===== config.mk =====
export PLATFORM = ihp-sg13g2
export DESIGN_NAME = button_pulse_gen
export DESIGN_NICKNAME = d
export VERILOG_FILES = /design/src/rtl/button_pulse_gen.sv
export SDC_FILE = /design/constraint.sdc
export NUM_CORES = 1
export LEC_CHECK = 0
export ABC_CLOCK_PERIOD_IN_PS = 1540
export BUFFER_PORTS_ARGS = -buffer_cell sg13g2_buf_2
export CORE_MARGIN = 20
export CORE_UTILIZATION = 35
export DETAILED_ROUTE_END_ITERATION = 8
export GPL_ROUTABILITY_DRIVEN = 0
export GPL_TIMING_DRIVEN = 0
export HOLD_SLACK_MARGIN = 0.08
export SYNTH_ARGS = -nofsm -noshare
export SYNTH_HDL_FRONTEND = slang
export SYNTH_SLANG_ARGS = --single-unit

===== constraint.sdc =====
create_clock -name clk -period 1.54 [get_ports clk]
set_input_delay 0.154 -clock clk [delete_from_list [all_inputs] [get_ports clk]]
set_output_delay 0.154 -clock clk [all_outputs]
set_load 0.005 [all_outputs]

===== src/rtl/button_pulse_gen.sv =====
// Five-channel push-button conditioner: synchronizes, debounces and produces
// single-shot (scen) and auto-repeat (mcen) enable pulses per button.

module button_pulse_chan #(
    parameter int DEB_CYCLES    = 500000,
    parameter int REPEAT_CYCLES = 25000000,
    parameter int CNT_W         = 25
) (
    input  logic clk,
    input  logic reset,
    input  logic btn,
    output logic db,
    output logic scen,
    output logic mcen
);

    typedef enum logic [2:0] {
        IDLE,
        WQ,
        SCEN,
        HOLD,
        MCEN,
        WR
    } state_t;

    localparam logic [CNT_W-1:0] DEB_LAST = CNT_W'(DEB_CYCLES - 1);
    localparam logic [CNT_W-1:0] REP_LAST = CNT_W'(REPEAT_CYCLES - 1);

    logic             sync1_q;
    logic             s_q;
    state_t           state_q;
    state_t           state_d;
    logic [CNT_W-1:0] cnt_q;
    logic [CNT_W-1:0] cnt_d;
    logic             db_q;
    logic             scen_q;
    logic             mcen_q;

    // Every transition that leaves a state, or hits a terminal count, clears cnt.
    always_comb begin
        state_d = state_q;
        cnt_d   = '0;
        case (state_q)
            IDLE: begin
                if (s_q) begin
                    state_d = WQ;
                end
            end
            WQ: begin
                if (!s_q) begin
                    state_d = IDLE;
                end else if (cnt_q == DEB_LAST) begin
                    state_d = SCEN;
                end else begin
                    cnt_d = cnt_q + 1'b1;
                end
            end
            SCEN: begin
                state_d = HOLD;
            end
            HOLD: begin
                if (!s_q) begin
                    state_d = WR;
                end else if (cnt_q == REP_LAST) begin
                    state_d = MCEN;
                end else begin
                    cnt_d = cnt_q + 1'b1;
                end
            end
            MCEN: begin
                state_d = HOLD;
            end
            WR: begin
                if (s_q) begin
                    state_d = HOLD;
                end else if (cnt_q == DEB_LAST) begin
                    state_d = IDLE;
                end else begin
                    cnt_d = cnt_q + 1'b1;
                end
            end
            default: begin
                state_d = IDLE;
            end
        endcase
    end

    // Outputs are decoded from the next state so the registers track state_q exactly.
    always_ff @(posedge clk or negedge reset) begin
        if (!reset) begin
            sync1_q <= 1'b0;
            s_q     <= 1'b0;
            state_q <= IDLE;
            cnt_q   <= '0;
            db_q    <= 1'b0;
            scen_q  <= 1'b0;
            mcen_q  <= 1'b0;
        end else begin
            sync1_q <= btn;
            s_q     <= sync1_q;
            state_q <= state_d;
            cnt_q   <= cnt_d;
            db_q    <= (state_d == SCEN) || (state_d == HOLD) ||
                       (state_d == MCEN) || (state_d == WR);
            scen_q  <= (state_d == SCEN);
            mcen_q  <= (state_d == SCEN) || (state_d == MCEN);
        end
    end

    assign db   = db_q;
    assign scen = scen_q;
    assign mcen = mcen_q;

endmodule

module button_pulse_gen #(
    parameter int DEB_CYCLES    = 500000,
    parameter int REPEAT_CYCLES = 25000000,
    parameter int CNT_W         = 25
) (
    input  logic       clk,
    input  logic       reset,
    input  logic [4:0] btn,
    output logic [4:0] db,
    output logic [4:0] scen,
    output logic [4:0] mcen
);

    // Bit map {BtnL, BtnU, BtnD, BtnR, BtnC}; channels share nothing but clk/reset.
    for (genvar i = 0; i < 5; i++) begin : g_chan
        button_pulse_chan #(
            .DEB_CYCLES    (DEB_CYCLES),
            .REPEAT_CYCLES (REPEAT_CYCLES),
            .CNT_W         (CNT_W)
        ) u_chan (
            .clk   (clk),
            .reset (reset),
            .btn   (btn[i]),
            .db    (db[i]),
            .scen  (scen[i]),
            .mcen  (mcen[i])
        );
    end

endmodule

===== ihp-sg13g2_excerpts/config.mk =====
# From ihp-sg13g2/config.mk (excerpt)
# The design's config.mk overrides what is set with ?=.
export DONT_USE_CELLS += \
sg13g2_lgcp_1 \
sg13g2_sighold \
sg13g2_slgcp_1 \
sg13g2_dfrbp_2
export IO_PLACER_V ?= Metal2
export IO_PLACER_H ?= Metal3
export CORE_MARGIN ?= 17.5
export PLACE_DENSITY ?= 0.65
export MIN_ROUTING_LAYER    ?= Metal2
export MAX_ROUTING_LAYER    ?= Metal5

===== ihp-sg13g2_excerpts/tech.lef =====
# From ihp-sg13g2/lef/sg13g2_tech.lef (excerpt)
LAYER Metal1
  TYPE ROUTING ;
  DIRECTION HORIZONTAL ;
  PITCH 0.42 ;
  WIDTH 0.16 ;
END Metal1
LAYER Metal2
  TYPE ROUTING ;
  DIRECTION VERTICAL ;
  PITCH 0.48 ;
  WIDTH 0.20 ;
END Metal2
LAYER Metal3
  TYPE ROUTING ;
  DIRECTION HORIZONTAL ;
  PITCH 0.42 ;
  WIDTH 0.20 ;
END Metal3
LAYER Metal4
  TYPE ROUTING ;
  DIRECTION VERTICAL ;
  PITCH 0.48 ;
  WIDTH 0.20 ;
END Metal4
LAYER Metal5
  TYPE ROUTING ;
  DIRECTION HORIZONTAL ;
  PITCH 0.42 ;
  WIDTH 0.20 ;
END Metal5
# From ihp-sg13g2/lef/sg13g2_stdcell.lef (excerpt)
SITE CoreSite
  CLASS CORE ;
  SIZE 0.48 BY 3.78 ;
END CoreSite

===== ihp-sg13g2_excerpts/setRC.tcl =====
# From ihp-sg13g2/setRC.tcl (excerpt)
# kohm/um and pF/um, for estimates until the routed wires are extracted.
set_layer_rc -layer Metal2 -resistance 2.53519E-03 -capacitance 1.69121E-04
set_layer_rc -layer Metal3 -resistance 1.54329E-03 -capacitance 1.82832E-04
set_layer_rc -layer Metal4 -resistance 6.31424E-04 -capacitance 1.66454E-04
set_layer_rc -layer Metal5 -resistance 6.84051E-04 -capacitance 8.57431E-05
set_wire_rc -signal -resistance 2.07259E-03 -capacitance 1.73072E-04
set_wire_rc -clock -resistance 2.48603E-03 -capacitance 1.44812E-04

===== ihp-sg13g2_excerpts/cells.lib =====
/* An excerpt, not the whole library; the values are those that the flow read. It holds, for a
   selection of cell families, the type with the most total area after synthesis. It also covers
   part of the worst setup path after layout. Delay tables are given for some arcs of that path.
   Everything else is left out. */
/* ihp-sg13g2/lib/sg13g2_stdcell_typ_1p20V_25C.lib */
library (sg13g2_stdcell_typ_1p20V_25C) {
  delay_model : table_lookup;
  capacitive_load_unit (1,pf);
  leakage_power_unit : "1pW";
  time_unit : "1ns";
  voltage_unit : "1V";
  nom_temperature : 25;
  nom_voltage : 1.2;
  operating_conditions (sg13g2_stdcell_typ_1p20V_25C) {
    process : 1;
    temperature : 25;
    voltage : 1.2;
  }
  lu_table_template (TIMING_DELAY_7x7ds1) {
    variable_1 : input_net_transition;
    variable_2 : total_output_net_capacitance;
  }
  cell (sg13g2_and4_1) {
    area : 14.5152;
    pin (X) {
      direction : "output";
      function : "(A*B*C*D)";
      timing () {
        related_pin : "C";
        timing_sense : positive_unate;
        timing_type : combinational;
        cell_rise (TIMING_DELAY_7x7ds1) {
          index_1 ("0.0186, 0.0966, 0.174, 0.3294, 0.6408, 1.263, 2.5074");
          index_2 ("0.001, 0.0234, 0.039, 0.0648, 0.108, 0.18, 0.3");
          values ( \
            "0.135677, 0.218892, 0.264012, 0.336482, 0.456441, 0.65585, 0.988265", \
            "0.163985, 0.247489, 0.292928, 0.36531, 0.48539, 0.684994, 1.01794", \
            "0.185561, 0.270213, 0.315775, 0.388469, 0.508559, 0.708161, 1.04128", \
            "0.219531, 0.307341, 0.353256, 0.42628, 0.546785, 0.74646, 1.07889", \
            "0.270197, 0.363509, 0.410133, 0.483019, 0.603446, 0.803371, 1.13614", \
            "0.337828, 0.445484, 0.495133, 0.56716, 0.688023, 0.887675, 1.21953", \
            "0.431613, 0.562597, 0.6174, 0.694354, 0.817206, 1.01706, 1.35046" \
          );
        }
      }
    }
    pin (A) {
      direction : "input";
      capacitance : 0.00236977;
      rise_capacitance : 0.0023564;
      fall_capacitance : 0.00238314;
    }
    pin (B) {
      direction : "input";
      capacitance : 0.00249579;
      rise_capacitance : 0.00253026;
      fall_capacitance : 0.00246131;
    }
    pin (C) {
      direction : "input";
      capacitance : 0.00249119;
      rise_capacitance : 0.00253497;
      fall_capacitance : 0.00244741;
    }
    pin (D) {
      direction : "input";
      capacitance : 0.00249915;
      rise_capacitance : 0.00255237;
      fall_capacitance : 0.00244592;
    }
  }
  cell (sg13g2_buf_1) {
    area : 7.2576;
    cell_leakage_power : 110.317;
    pin (X) {
      direction : "output";
      function : "A";
    }
    pin (A) {
      direction : "input";
      capacitance : 0.00226339;
      rise_capacitance : 0.00229273;
      fall_capacitance : 0.00223405;
    }
  }
  cell (sg13g2_dfrbpq_1) {
    area : 48.9888;
    cell_leakage_power : 510.516;
    pin (Q) {
      direction : "output";
      function : "IQ";
    }
    pin (CLK) {
      direction : "input";
      capacitance : 0.00276968;
      rise_capacitance : 0.00296935;
      fall_capacitance : 0.00253673;
    }
    pin (D) {
      direction : "input";
      capacitance : 0.00141962;
      rise_capacitance : 0.00140953;
      fall_capacitance : 0.00142972;
    }
    pin (RESET_B) {
      direction : "input";
      capacitance : 0.00508666;
      rise_capacitance : 0.00509659;
      fall_capacitance : 0.00507838;
    }
    ff (IQ,IQN) {
      clear : "RESET_B'";
      clocked_on : "CLK";
      next_state : "D";
    }
  }
  cell (sg13g2_nand2_1) {
    area : 7.2576;
    cell_leakage_power : 81.2456;
    pin (Y) {
      direction : "output";
      function : "!(A*B)";
    }
    pin (A) {
      direction : "input";
      capacitance : 0.00288593;
      rise_capacitance : 0.00292764;
      fall_capacitance : 0.00284422;
    }
    pin (B) {
      direction : "input";
      capacitance : 0.00297812;
      rise_capacitance : 0.00309603;
      fall_capacitance : 0.0028602;
    }
  }
  cell (sg13g2_nand4_1) {
    area : 10.8864;
    pin (Y) {
      direction : "output";
      function : "!(A*B*C*D)";
      timing () {
        related_pin : "D";
        timing_sense : negative_unate;
        timing_type : combinational;
        cell_fall (TIMING_DELAY_7x7ds1) {
          index_1 ("0.0186, 0.0966, 0.174, 0.3294, 0.6408, 1.263, 2.5074");
          index_2 ("0.001, 0.0234, 0.039, 0.0648, 0.108, 0.18, 0.3");
          values ( \
            "0.0829563, 0.26089, 0.383439, 0.585524, 0.924268, 1.4886, 2.429", \
            "0.108794, 0.289985, 0.412895, 0.615797, 0.954387, 1.51909, 2.45905", \
            "0.1265, 0.313436, 0.436884, 0.639755, 0.978807, 1.54337, 2.48389", \
            "0.15249, 0.354015, 0.480567, 0.684932, 1.02435, 1.58912, 2.53059", \
            "0.187634, 0.422377, 0.557601, 0.77073, 1.11463, 1.68012, 2.62139", \
            "0.228723, 0.531543, 0.685669, 0.918641, 1.28188, 1.86062, 2.80524", \
            "0.284925, 0.693449, 0.885356, 1.15815, 1.56272, 2.18255, 3.1595" \
          );
        }
      }
    }
    pin (A) {
      direction : "input";
      capacitance : 0.00287103;
      rise_capacitance : 0.00290247;
      fall_capacitance : 0.00283958;
    }
    pin (B) {
      direction : "input";
      capacitance : 0.00301034;
      rise_capacitance : 0.00310698;
      fall_capacitance : 0.00291369;
    }
    pin (C) {
      direction : "input";
      capacitance : 0.00302907;
      rise_capacitance : 0.00313842;
      fall_capacitance : 0.00291972;
    }
    pin (D) {
      direction : "input";
      capacitance : 0.00299934;
      rise_capacitance : 0.00312127;
      fall_capacitance : 0.00287742;
    }
  }
  cell (sg13g2_nor2_1) {
    area : 7.2576;
    cell_leakage_power : 82.9235;
    pin (Y) {
      direction : "output";
      function : "!(A+B)";
    }
    pin (A) {
      direction : "input";
      capacitance : 0.00304068;
      rise_capacitance : 0.00301218;
      fall_capacitance : 0.00306918;
    }
    pin (B) {
      direction : "input";
      capacitance : 0.00291906;
      rise_capacitance : 0.00299277;
      fall_capacitance : 0.00284534;
    }
  }
  cell (sg13g2_xor2_1) {
    area : 14.5152;
    cell_leakage_power : 184.817;
    pin (X) {
      direction : "output";
      function : "(A^B)";
    }
    pin (A) {
      direction : "input";
      capacitance : 0.00574527;
      rise_capacitance : 0.00581365;
      fall_capacitance : 0.00567688;
    }
    pin (B) {
      direction : "input";
      capacitance : 0.00513561;
      rise_capacitance : 0.00521677;
      fall_capacitance : 0.00505445;
    }
  }
}

**Word level (Yosys, flattened, before mapping)**

Index checks and enable logic that the tools add are counted.

- $add $sub $neg: 5
- Equal/unequal tests: 55
- Muxes and demuxes: 70
- Reduce and logical (&&, ||, !) cells: 30

Operators with widths:

| kind | count |
|---|---|
| $mux 25 | 25 |
| $pmux 25 s3 | 5 |
| $add 25x1->25 const B | 5 |
| $eq 25x19->1 const B | 5 |
| $eq 25x25->1 const B | 5 |
| $mux 3 | 35 |
| $pmux 3 s5 | 5 |
| $eq 3x2->1 const B | 20 |
| $eq 3x3->1 const B | 20 |
| $logic_or 1x1->1 | 20 |
| $eq 3x1->1 const B | 5 |
| $logic_not 3->1 | 5 |
| $reduce_or 2->1 | 5 |

- Flip-flop bits (word level): 165
- Bits of input ports: 7
- Output and inout port bits: 15
- Word-level logic and storage cells: 195

**Depth between registers and ports, before layout**

- Word-level depth: 8
- Mapped depth: 10
- Gate-level depth less buffers: 6

**By module**

A second synthesis with hierarchy kept.

- Cells, all modules: 920
- Area total of the unflattened synthesis: 15779.6 um^2

Modules (own cells, without submodules):

| module | instances | cells an instance | area an instance (um^2) |
|---|---|---|---|
| button_pulse_chan at g_chan[0].u_chan ... | 4 | 185 | 3160.6 |
| button_pulse_chan at g_chan[4].u_chan | 1 | 180 | 3137.0 |

**Worst setup path before layout**

No wires, ideal clock.

- Path type: reg2reg
- Start: reg g_chan[1].u_chan.cnt_q[1]
- End: reg g_chan[1].u_chan.cnt_q[21]
- Arrival time: 1215 ps
- Required time: 1419 ps
- Slack: 204 ps
- Cell stages (with the launch flop): 10
- Clock period less this slack: 1336 ps
- Cells stage by stage: dfrbpq_1 -> and4_1 -> buf_1 -> and4_1 -> buf_2 -> and4_1 -> buf_2 -> nand4_1 -> xor2_1 -> nor2_1

- Longest elaborated chain between the ends: 4
- Elaborated cells on any way between the ends: 9
- Classes of those cells: add/sub (1); eq/ne (2); mux (6)

Ends and longest elaborated chain:

| what | line | source |
|---|---|---|
| start: declaration | 33 | `logic [CNT_W-1:0] cnt_q;` |
| start signal: assignment | 102 | `cnt_q <= cnt_d;` |
| $add 25x1->25 (tied with other cells) | 55, 67, 79 |  |
| $mux 25, on equally long branches | 52, 76, 64 |  |
| $mux 25, on equally long branches | 74, 50, 62 |  |
| $pmux 25 s3 * | 43 | `case (state_q)` |
| named net g_chan[1].u_chan.cnt_d[21] | 34 | `logic [CNT_W-1:0] cnt_d;` |

The timed path passes the listed nets; every way through them passes the cells marked *.

**Worst setup path in the final report**

- Start: reg g_chan[1].u_chan.cnt_q[1]
- End: reg g_chan[1].u_chan.cnt_q[22]

Same word-level chain as after synthesis.

**Cells and area after synthesis, for the excerpt's cell types**

Instances and area:

| library cell | count | total area (um^2) |
|---|---|---|
| dfrbpq_1 | 165 | 8083.2 |
| nor2_1 | 152 | 1103.2 |
| xor2_1 | 74 | 1074.1 |
| nand2_1 | 64 | 464.5 |
| buf_1 | 58 | 420.9 |
| nand4_1 | 35 | 381.0 |
| and4_1 | 21 | 304.8 |
| types not in the excerpt (27) | 360 | 3714.0 |
| all cells | 929 | 15545.7 |

**Slew, load and delay along the final worst setup path**

Loads are pin plus wire capacitance. Wire resistance can move a delay away from a plain table lookup.

- Path type: reg2reg
- Launch clock arrival: 0.3605 ns

Arc by arc:

| library cell | arc | transitions | wire delay to the input (ns) | slew at the input (ns) | fanout | load capacitance (pF) | arc delay (ns) |
|---|---|---|---|---|---|---|---|
| dfrbpq_1 | CLK -> Q | rise -> rise | 0.0000 | 0.0248 | 4 | 0.0175 | 0.2074 |
| and4_1 | B -> X | rise -> rise | 0.0001 | 0.0790 | 1 | 0.0028 | 0.1573 |
| buf_1 | A -> X | rise -> rise | 0.0000 | 0.0383 | 4 | 0.0185 | 0.1093 |
| and4_1 | C -> X | rise -> rise | 0.0002 | 0.0828 | 1 | 0.0041 | 0.1704 |
| buf_2 | A -> X | rise -> rise | 0.0000 | 0.0425 | 4 | 0.0203 | 0.0971 |
| and4_1 | C -> X | rise -> rise | 0.0003 | 0.0517 | 1 | 0.0036 | 0.1573 |
| buf_2 | A -> X | rise -> rise | 0.0000 | 0.0411 | 7 | 0.0355 | 0.1197 |
| nand4_1 | D -> Y | rise -> fall | 0.0005 | 0.0815 | 1 | 0.0060 | 0.1436 |
| xor2_1 | B -> X | fall -> fall | 0.0001 | 0.1175 | 1 | 0.0043 | 0.1272 |
| nor2_1 | B -> Y | fall -> rise | 0.0000 | 0.0617 | 1 | 0.0019 | 0.0537 |

- Arrival time: 1.7048 ns
- Required time: 1.7823 ns
- Slack: 0.0775 ns

==> flow_summary.json <==
{
  "status": "finished with violations",
  "violations": "fanout limit",
  "die_area_sq_um": 62900,
  "critPathKind": "reg2reg",
  "nWellTaps": 0,
  "synth_compound_area_share_pct": 3.99,
  "clk_latency_ps": 370,
  "nFillCells": 2654,
  "power.density_nw_per_um2": 591,
  "viasPerCell": 6.18,
  "multi_input_area_sq_um": 6690,
  "area_delta_synth_final_pct": 14.8,
  "drt_first_pass_iters": 4,
  "worstPathRequired_ps": 1780,
  "cp_cell_sequence": "and4_1, buf_1, and4_1, buf_2, and4_1, buf_2, nand4_1, xor2_1, nor2_1",
  "port_buffers": 21,
  "crit_path_frequent_cell": "and4_1",
  "yosysTopAreaCellShare_pct": 52.0,
  "min_path_type": "reg2reg",
  "start_util_pct": 35.6,
  "num_io_pins": 22,
  "synthCells": 929,
  "yosysUniqueCellTypes": 34,
  "drv_cap": 0,
  "coreArea_sq_um": 43700,
  "final.setup.tns_ps": 0,
  "crit_path_max_incr_delay_ps": 210,
  "ant_nets": 0,
  "hpwl_um": 16900,
  "ys_warn_count": 1,
  "synth_xor_xnor_area_share_pct": 11.2,
  "critPathCaptureType": "flip-flop",
  "seq_area_frac_synth_pct": 52.0,
  "gr-total-overflow": 0,
  "finalWorstSetupSlack_ps": 77.5,
  "synth-main-ff-cell": "dfrbpq_1",
  "cts-root-buf": "buf_8",
  "crit_arrival_ps": 1700,
  "htreeDepth": 5,
  "drive_gt1_share_pct": 11.5,
  "placementRows": 55,
  "die_y_um": 251,
  "cp-start-kind": "flip-flop",
  "slew_headroom_pct": 87.7,
  "antenna_found_initial": 0,
  "leakagePower_nw": 1710,
  "synth_mux_area_share_pct": 0.117,
  "yosys.area_share.simple_pct": 27.5,
  "drv_slew": 0,
  "grt_start_max_net_pins": 17,
  "place_area_sq_um": 16100,
  "hold_viol_final": 0,
  "finalCritPeriodShare_pct": 95.0,
  "synth_area_sq_um": 15500,
  "worstPathMaxFanout": 7,
  "grt_pass1_wl_um": 39800,
  "via_count": 6581,
  "yosys-top-cells-area": "dfrbpq_1 52%, nor2_1 7.1%, xor2_1 6.9%",
  "max-clock-path-buffers": 3,
  "seq_area_sq_um": 8090,
  "synth-seq-cells": 165,
  "drt_wl_total_um": 24100,
  "max_clock_freq_ghz": 0.684,
  "finClkSkew_ps": 10.8,
  "drc": 0,
  "finalNetCount": 1069,
  "drtIter0Drc": 396,
  "grtUsageTotal_pct": 5.18,
  "syn_nets": 936,
  "setup_viol": 0,
  "dp_slack_ps": -55.7,
  "final_area_sq_um": 17800,
  "cts_buffers": 49,
  "synth.avg_cell_area_sq_um": 16.7,
  "synth_top_cell_by_area": "dfrbpq_1",
  "drv_fanout": 1,
  "fin_crit_ps": 1460,
  "post-route-util_pct": 40.8,
  "grt_pass1_vias": 6683,
  "clk_pin_slew_ps": 30,
  "critPathSlowestCell": "dfrbpq_1",
  "clkSinkCount": 165,
  "tritoncts": "done",
  "diodes": 0,
  "ir_drop_mv": 9.37,
  "wl_per_cell_um": 22.6,
  "synth_comb_area_leader": "simple AND/OR/NAND/NOR gates",
  "die_w_um": 251,
  "worst_pin_slew_ps": 309
}
[worst paths after layout]
kind | end | slack [ps] | depth (start not counted) | startpoint
setup / recovery | g_chan[1].u_chan.cnt_q[22]$_DFF_PN0_ | 80 | 9 | g_chan[1].u_chan.cnt_q[1]$_DFF_PN0_
min in group asynchronous | g_chan[3].u_chan.s_q$_DFF_PN0_ | 340 | 3 | reset
hold / removal | g_chan[0].u_chan.s_q$_DFF_PN0_ | 190 | 0 | g_chan[0].u_chan.sync1_q$_DFF_PN0_
max in group asynchronous | g_chan[1].u_chan.cnt_q[2]$_DFF_PN0_ | 450 | 6 | reset
setup reg to reg | g_chan[1].u_chan.cnt_q[22]$_DFF_PN0_ | 80 | 9 | g_chan[1].u_chan.cnt_q[1]$_DFF_PN0_
hold reg to reg | g_chan[0].u_chan.s_q$_DFF_PN0_ | 190 | 0 | g_chan[0].u_chan.sync1_q$_DFF_PN0_
[power by group]
| part | switching, W | total (W) | internal [W] |
|---|---|---|---|
| sequential | 0.0000127 | 0.00583 | 0.00582 |
| clock | 0.00142 | 0.00450 | 0.00309 |
| combinational | 0.000143 | 0.000211 | 0.0000681 |
| total | 0.00157 | 0.0106 | 0.00898 |
[registers in the layout, indices dropped and copies added, names as in the netlist]
register and count:
g_chan.u_chan.sync1_q 5, g_chan.u_chan.db 5, g_chan.u_chan.state_q 15, g_chan.u_chan.scen 5, g_chan.u_chan.cnt_q 125, g_chan.u_chan.s_q 5
g_chan.u_chan.mcen 5
[per-layer routing]
layer | track usage, % | vias to the layer above | routed length [um]
Metal1 | - | 3470 | -
Metal5 | 0 | - | 0
Metal2 | 13.2 | 3001 | 13300
Metal3 | 8.04 | 110 | 10300
Metal4 | 0.0488 | 0 | 516
[worst max-delay path: cells and delay by family, from the launching register on]
kind | cells | cell delay (ps)
buffers and inverters | 3 | 330
XOR/XNOR | 1 | 130
flip-flops | 1 | 210
AND/OR/NAND/NOR | 5 | 680
[cell usage after synthesis, types with 2 or more instances]
| cell | number |
|---|---|
| a21o_1 | 8 |
| nor2_2 | 3 |
| and2_1 | 39 |
| nor3_1 | 25 |
| nand3_1 | 39 |
| o21ai_1 | 22 |
| nand4_1 | 35 |
| xnor2_1 | 46 |
| nor2_1 | 152 |
| and4_1 | 21 |
| nand2b_1 | 21 |
| buf_8 | 2 |
| nor4_2 | 2 |
| dfrbpq_1 | 165 |
| nand2_1 | 64 |
| a21oi_1 | 22 |
| nor2b_1 | 15 |
| a221oi_1 | 5 |
| nor4_1 | 20 |
| xor2_1 | 74 |
| or2_1 | 17 |
| buf_2 | 23 |
| buf_1 | 58 |
| or4_1 | 5 |
| and3_1 | 14 |
| inv_1 | 22 |
| a22oi_1 | 3 |
[final cells by class]
cell class,instances,share of cell area [%]
plain buffers,82,3.80
clock buffers,49,8.43
clock inverters,5,0.153
inverters,22,0.671
multi-input cells,658,37.5
flip-flops and latches,165,45.3
repair buffers,84,4.09
[through the flow]
stage / hold WS (ps) / power (W) / std cells
after global placement: 185 / 0.00608 / 950
after CTS: 194 / 0.0106 / 1058
after detailed placement: 186 / 0.00608 / 997
after global routing: 196 / 0.0108 / 1065
after floorplan: 184 / 0.00597 / 929
final: 192 / 0.0106 / 1065
[cell families (layout without fill, tap and decap cells)]
group	count (synthesis)	after routing
simple gates	476	476
flops	165	165
xor+xnor	120	120
buf+inv	106	242
compound gates	61	61
mux	1	1
[repair_timing]
item                       CTS  global route
setup endpoints to repair   32            53
hold endpoints to repair     5             0
hold buffers                 5             0
pin swaps                    2             6
setup buffers                2             9
gates resized for setup      2            16
[placed cells by master, fill, tap and decap left out, types with 8 or more instances in the layout]
| master | count |
|---|---|
| buf_16 | 16 |
| and4_1 | 20 |
| nor4_1 | 17 |
| a21oi_1 | 22 |
| nand4_1 | 35 |
| buf_8 | 35 |
| dfrbpq_1 | 162 |
| xor2_1 | 74 |
| nand3_1 | 39 |
| buf_1 | 105 |
| nor3_1 | 24 |
| nand2_1 | 64 |
| and3_1 | 13 |
| nand2b_1 | 21 |
| buf_2 | 49 |
| o21ai_1 | 22 |
| xnor2_1 | 46 |
| nor2_1 | 152 |
| and2_1 | 39 |
| inv_1 | 27 |
| or2_1 | 17 |
| a21o_1 | 8 |
| nor2b_1 | 15 |
(Power assumes the default switching activity.)
